## config.mk

```make
export PLATFORM = asap7
export DESIGN_NAME = ahb_master_port
export DESIGN_NICKNAME = d
export VERILOG_FILES = /design/src/rtl/ahb_master_port.sv
export SDC_FILE = /design/constraint.sdc
export NUM_CORES = 1
export LEC_CHECK = 0
export ABC_CLOCK_PERIOD_IN_PS = 530
export BUFFER_PORTS_ARGS = -buffer_cell BUFx4_ASAP7_75t_R
export CAP_MARGIN = 20
export CORE_AREA = 1 1 33.6 17.6
export CORNER = WC
export CTS_CLUSTER_SIZE = 20
export DETAILED_ROUTE_END_ITERATION = 12
export DIE_AREA = 0 0 34.6 18.6
export MAX_ROUTING_LAYER = M5
export PLACE_DENSITY = 0.71
export SETUP_SLACK_MARGIN = 30.0
export SYNTH_ARGS = -nofsm -noshare
export SYNTH_HDL_FRONTEND = slang
export SYNTH_SLANG_ARGS = --single-unit
```

## constraint.sdc

```tcl
# times in ps, capacitances in fF
create_clock -name HCLK -period 530 [get_ports HCLK]
set_clock_uncertainty 20 [all_clocks]
set_input_delay 79.5 -clock HCLK [delete_from_list [all_inputs] [get_ports HCLK]]
set_output_delay 79.5 -clock HCLK [all_outputs]
set_load 3 [all_outputs]
```

## src/rtl/ahb_master_port.sv

```systemverilog
// AHB-Lite single-outstanding master front end feeding the HREADY switch.
// Client req_* -> FIFO -> NONSEQ/HADDR/HWRITE/HWDATA; completion -> rsp_*.
module ahb_master_port #(
  parameter int FIFO_DEPTH = 4,
  parameter int ADDR_W     = 32,
  parameter int DATA_W     = 32
) (
  input  logic              HCLK,
  input  logic              HRESETn,
  input  logic              req_valid,
  output logic              req_ready,
  input  logic              req_write,
  input  logic [ADDR_W-1:0] req_addr,
  input  logic [DATA_W-1:0] req_wdata,
  output logic              rsp_valid,
  output logic [DATA_W-1:0] rsp_rdata,
  output logic              rsp_err,
  output logic [1:0]        HTRANS,
  output logic [ADDR_W-1:0] HADDR,
  output logic              HWRITE,
  output logic [DATA_W-1:0] HWDATA,
  input  logic              HREADY,
  input  logic              slave_done,
  input  logic [DATA_W-1:0] HRDATA,
  input  logic              HRESP
);

  localparam int PW = $clog2(FIFO_DEPTH);
  localparam int CW = PW + 1;
  localparam int EW = 1 + ADDR_W + DATA_W;

  typedef enum logic [2:0] {
    S_IDLE,
    S_ISSUE,
    S_WAIT,
    S_DATA,
    S_RESP
  } state_t;

  state_t state, state_nx;

  logic [EW-1:0] mem [FIFO_DEPTH];
  logic [PW-1:0] wr_ptr, rd_ptr;
  logic [CW-1:0] count;
  logic          push, pop, empty;
  logic          done_now;
  logic [EW-1:0] head;

  assign req_ready = (count < CW'(FIFO_DEPTH));
  assign empty     = (count == '0);
  assign push      = req_valid && req_ready;
  assign pop       = (state == S_IDLE) && !empty;
  assign head      = mem[rd_ptr];

  // Completion is only honoured once the switch has granted us.
  assign done_now = slave_done &&
    ((state == S_DATA) || ((state == S_WAIT) && HREADY));

  always_ff @(posedge HCLK) begin
    if (push) mem[wr_ptr] <= {req_write, req_addr, req_wdata};
  end

  always_ff @(posedge HCLK or negedge HRESETn) begin
    if (!HRESETn) begin
      wr_ptr <= '0;
      rd_ptr <= '0;
      count  <= '0;
    end else begin
      if (push) wr_ptr <= wr_ptr + PW'(1);
      if (pop)  rd_ptr <= rd_ptr + PW'(1);
      if (push && !pop)      count <= count + CW'(1);
      else if (pop && !push) count <= count - CW'(1);
    end
  end

  always_ff @(posedge HCLK or negedge HRESETn) begin
    if (!HRESETn) state <= S_IDLE;
    else          state <= state_nx;
  end

  always_comb begin
    state_nx = state;
    unique case (state)
      S_IDLE:  if (!empty) state_nx = S_ISSUE;
      S_ISSUE: state_nx = S_WAIT;
      S_WAIT: begin
        if (HREADY && slave_done) state_nx = S_RESP;
        else if (HREADY)          state_nx = S_DATA;
      end
      S_DATA:  if (slave_done) state_nx = S_RESP;
      S_RESP:  state_nx = S_IDLE;
      default: state_nx = S_IDLE;
    endcase
  end

  assign HTRANS    = (state == S_ISSUE) ? 2'b10 : 2'b00;
  assign rsp_valid = (state == S_RESP);

  always_ff @(posedge HCLK or negedge HRESETn) begin
    if (!HRESETn) begin
      HADDR     <= '0;
      HWRITE    <= 1'b0;
      HWDATA    <= '0;
      rsp_rdata <= '0;
      rsp_err   <= 1'b0;
    end else begin
      if (pop) begin
        HWRITE <= head[EW-1];
        HADDR  <= head[ADDR_W+DATA_W-1:DATA_W];
        HWDATA <= head[DATA_W-1:0];
      end
      if (done_now) begin
        rsp_rdata <= HWRITE ? '0 : HRDATA;
        rsp_err   <= HRESP;
      end
    end
  end

endmodule

```

==> impl_results.md <==
- Synthesized flop and latch total: 368
- R2r endpoint: count[1]$_DFFE_PN0P_
- Clock Tree Root: BUFx8
- Setup CP Type: register to output pin
- R2r setup slk: 53 ps
- Post-route ant nets: 0
- Hold Crit Depth: 3
- Area contributors post-synth: DFFHQNx1, DFFASRHQNx1, AO21x1
- Clock network latency to the later pin of the worst-skew pair: 132 ps
- RSZ-0062 raised after global routing: false
- Setup TNS: 0 ps
- Highest Clock Rate: approximately 2.1 GHz
- Count of cell types in the netlist: 28
- First-pass GRT wire length: 8218 um
- Number of vias per cell: 7.205
- Endpoints failing hold: 0
- Final nets: 2290
- Worst-Margin Slew: around 250 ps
- Area delta synth->final: 18.28%
- Post-synth top area share: 0.3196
- Status: completed
- Power Density: 12610 nW/um^2
- Mapped Cells: 1766
- Setup Viol. Count Final: 0
- Synth Cell Area: 237.2 um^2
- Clock slew seen by the registers of the worst setup and hold paths: between 20 and 25 ps
- Worst R2R Start: count[2]$_DFFE_PN0P_
- Fillers: 2602
- Worst slew margin: 0.2166
- CTS Buf Count: 22
- Die Ht: 18.60 um
- Rows: 61
- Die area: 643.6 um^2
- Tmin final: 479.6 ps
- Max Cap Viol: 0
- CTS tree: done
- Dpl hpwl: 3283 um
- ANT cells: 0
- I/O pin total: 205
- H-Tree Depth: 1
- DR pass1 iterations: 4
- Startpoint Class: register
- Final Wtd Congestion: 0.5873
- WL/cell: ~2.2 um
- Grt total ovfl: 0
- Detailed Route WL: 5296 um
- HP Start: req_wdata[14]
- Final core utilization: 0.5231
- Final instance area: 280.5 um^2
- Final Max Slew Viols: 0
- Max VDD drop: ~5.8 mV
- Period utilization: 0.9049
- P_leak: 2982 nW
- Share of cells above drive strength 1: 0.3247
- Yosys warning count: 1
- Hold Path End: mem[0][14]$_DFFE_PP_
- Core Box Area: 536.3 um^2
- Worst Reg2Reg Path Length in Cells: 6
- Port-buffer cells: 203
- Mean post-synth cell area: 0.1343 um^2
- Clock Sinks: 368
- CTS Buffer Depth: 3
- HP Class: primary input to register
- Number of remaining DRC errors: 0
- Chip width: 34.60 um
- Routed via count: 16970
- CP Max Fanout: 4
- Drt first-iter violations: 404
- Vias in the first global route: 15870
- DP Area: 259.5 um^2
- Starting Density: 0.4423
- Worst endpoint required time: about 430 ps
- GR Util All Layers: 0.1267
- CP Capture Type: output pin
- Sequential fraction of the synthesis area: 0.4923
- Worst EP arrival: between 300 and 400 ps
- Largest net degree at the start of global routing: 67
- Cell taking the most area after synthesis: DFFHQNx1
## worst max-delay path, cell delays in order (launching register included)
cell         delay (ps)
DFFASRHQNx1          99
BUFx2                47
INVx1                23
AND3x1               40
BUFx4                40
## area by class of cell
type | count | area (um^2) | area share
Multi-Input combinational cell | 1016 | 96.39 | 0.3436
Clock inverter | 1 | 0.3499 | 0.001247
Tie cell | 109 | 4.768 | 0.01699
Sequential cell | 368 | 116.8 | 0.4162
Inverter | 240 | 10.59 | 0.03773
Timing Repair Buffer | 429 | 39.13 | 0.1395
Tap cell | 153 | 4.461 | 0.01590
Clock buffer | 39 | 8.106 | 0.02890
## cells in the final DEF (no fill, tap or decap), types with 2 or more instances in the layout
cell,count
OA211x2,131
BUFx6f,21
BUFx5,7
AND2x4,2
BUFx3,9
AO21x1,298
INVx3,3
DFFHQNx1,260
BUFx16f,20
AND2x2,3
AND3x1,5
BUFx8,3
OA21x2,97
XNOR2x2,5
AND3x4,3
INVx1,237
TIEHIx1,108
NOR2x1,196
AOI21x1,2
BUFx4,202
DFFASRHQNx1,108
OR3x1,68
NAND2x1,135
BUFx2,206
AND4x1,66
## repair_timing
item / 4_1_cts / 5_1_grt
hold buffers: 145 / 27
setup buffers: 0 / 0
hold endpoints to repair: 338 / 67
setup endpoints to repair: 0 / 0
## stage by stage
stage	cells	setup slack, ps	hold slack (ps)	power (W)
after floorplan	1873	11.89	31.25	0.002771
after global placement	2143	63.01	76.01	0.003048
after detailed placement	2143	63.70	76.01	0.003073
after CTS	2328	41.89	0.01407	0.003544
after global routing	2355	30.35	0.1462	0.003661
final	2355	50.39	6.102	0.003537
## synth_stat cells, drive strengths merged
| library cell | count |
|---|---|
| BUF | 140 |
| AND2 | 5 |
| OR3 | 68 |
| AO211 | 1 |
| NAND3 | 1 |
| NAND2 | 136 |
| XNOR2 | 5 |
| AND4 | 66 |
| AND3 | 8 |
| TIEHI | 1 |
| DFFASRHQN | 108 |
| OA21 | 97 |
| AOI21 | 2 |
| TIELO | 1 |
| DFFHQN | 260 |
| NOR2 | 196 |
| AO21 | 298 |
| OA211 | 131 |
| AO32 | 1 |
| FA | 1 |
| INV | 240 |
## kinds of logic after synthesis
kind of cell             share of synthesized area
flip-flops                                  0.4923
adder cells (fa/ha/maj)                  0.0008606
AND/OR/NAND/NOR                             0.1836
buffers and inverters                       0.1010
AO/OA/AOI/OAI                               0.2185
other                                    0.0003688
XOR/XNOR                                  0.003381
## how the worst max path moves through the flow
stage	from	to	slack, ps	depth (start not counted)
4_1_cts	state[0]$_DFFE_PN0P_	HTRANS[1]	42	4
6_report	state[2]$_DFFE_PN0P_	rsp_valid	50	4
3_5_place_dp	count[2]$_DFFE_PN0P_	count[1]$_DFFE_PN0P_	64	6
2_1_floorplan	count[2]$_DFFE_PN0P_	count[1]$_DFFE_PN0P_	12	7
3_3_place_gp	count[2]$_DFFE_PN0P_	count[1]$_DFFE_PN0P_	63	6
5_1_grt	state[0]$_DFFE_PN0P_	HTRANS[1]	30	4
## power breakdown
| part | switching [W] | internal [W] |
|---|---|---|
| Combinational | 0.000762 | 0.000875 |
| Clock | 0.000220 | 0.000242 |
| Sequential | 0.000190 | 0.00124 |
## state kept, by name, indices dropped and copies added, names as in the netlist
| name | cells |
|---|---|
| HWDATA | 32 |
| HADDR | 32 |
| HWRITE | 1 |
| state | 3 |
| rsp_err | 1 |
| mem | 260 |
| wr_ptr | 2 |
| count | 3 |
| rsp_rdata | 32 |
| rd_ptr | 2 |
## layer usage
metal / part of all wire / wire, um / global-route usage
M2: 0.40 / 2123 / 0.2381
M3: 0.47 / 2469 / 0.1936
M4: 0.10 / 527 / 0.02577
M5: 0.033 / 175 / 0.01760
M6: 0 / 0 / -
M7: 0 / 0 / -
Power figures use the tool's default switching activity.
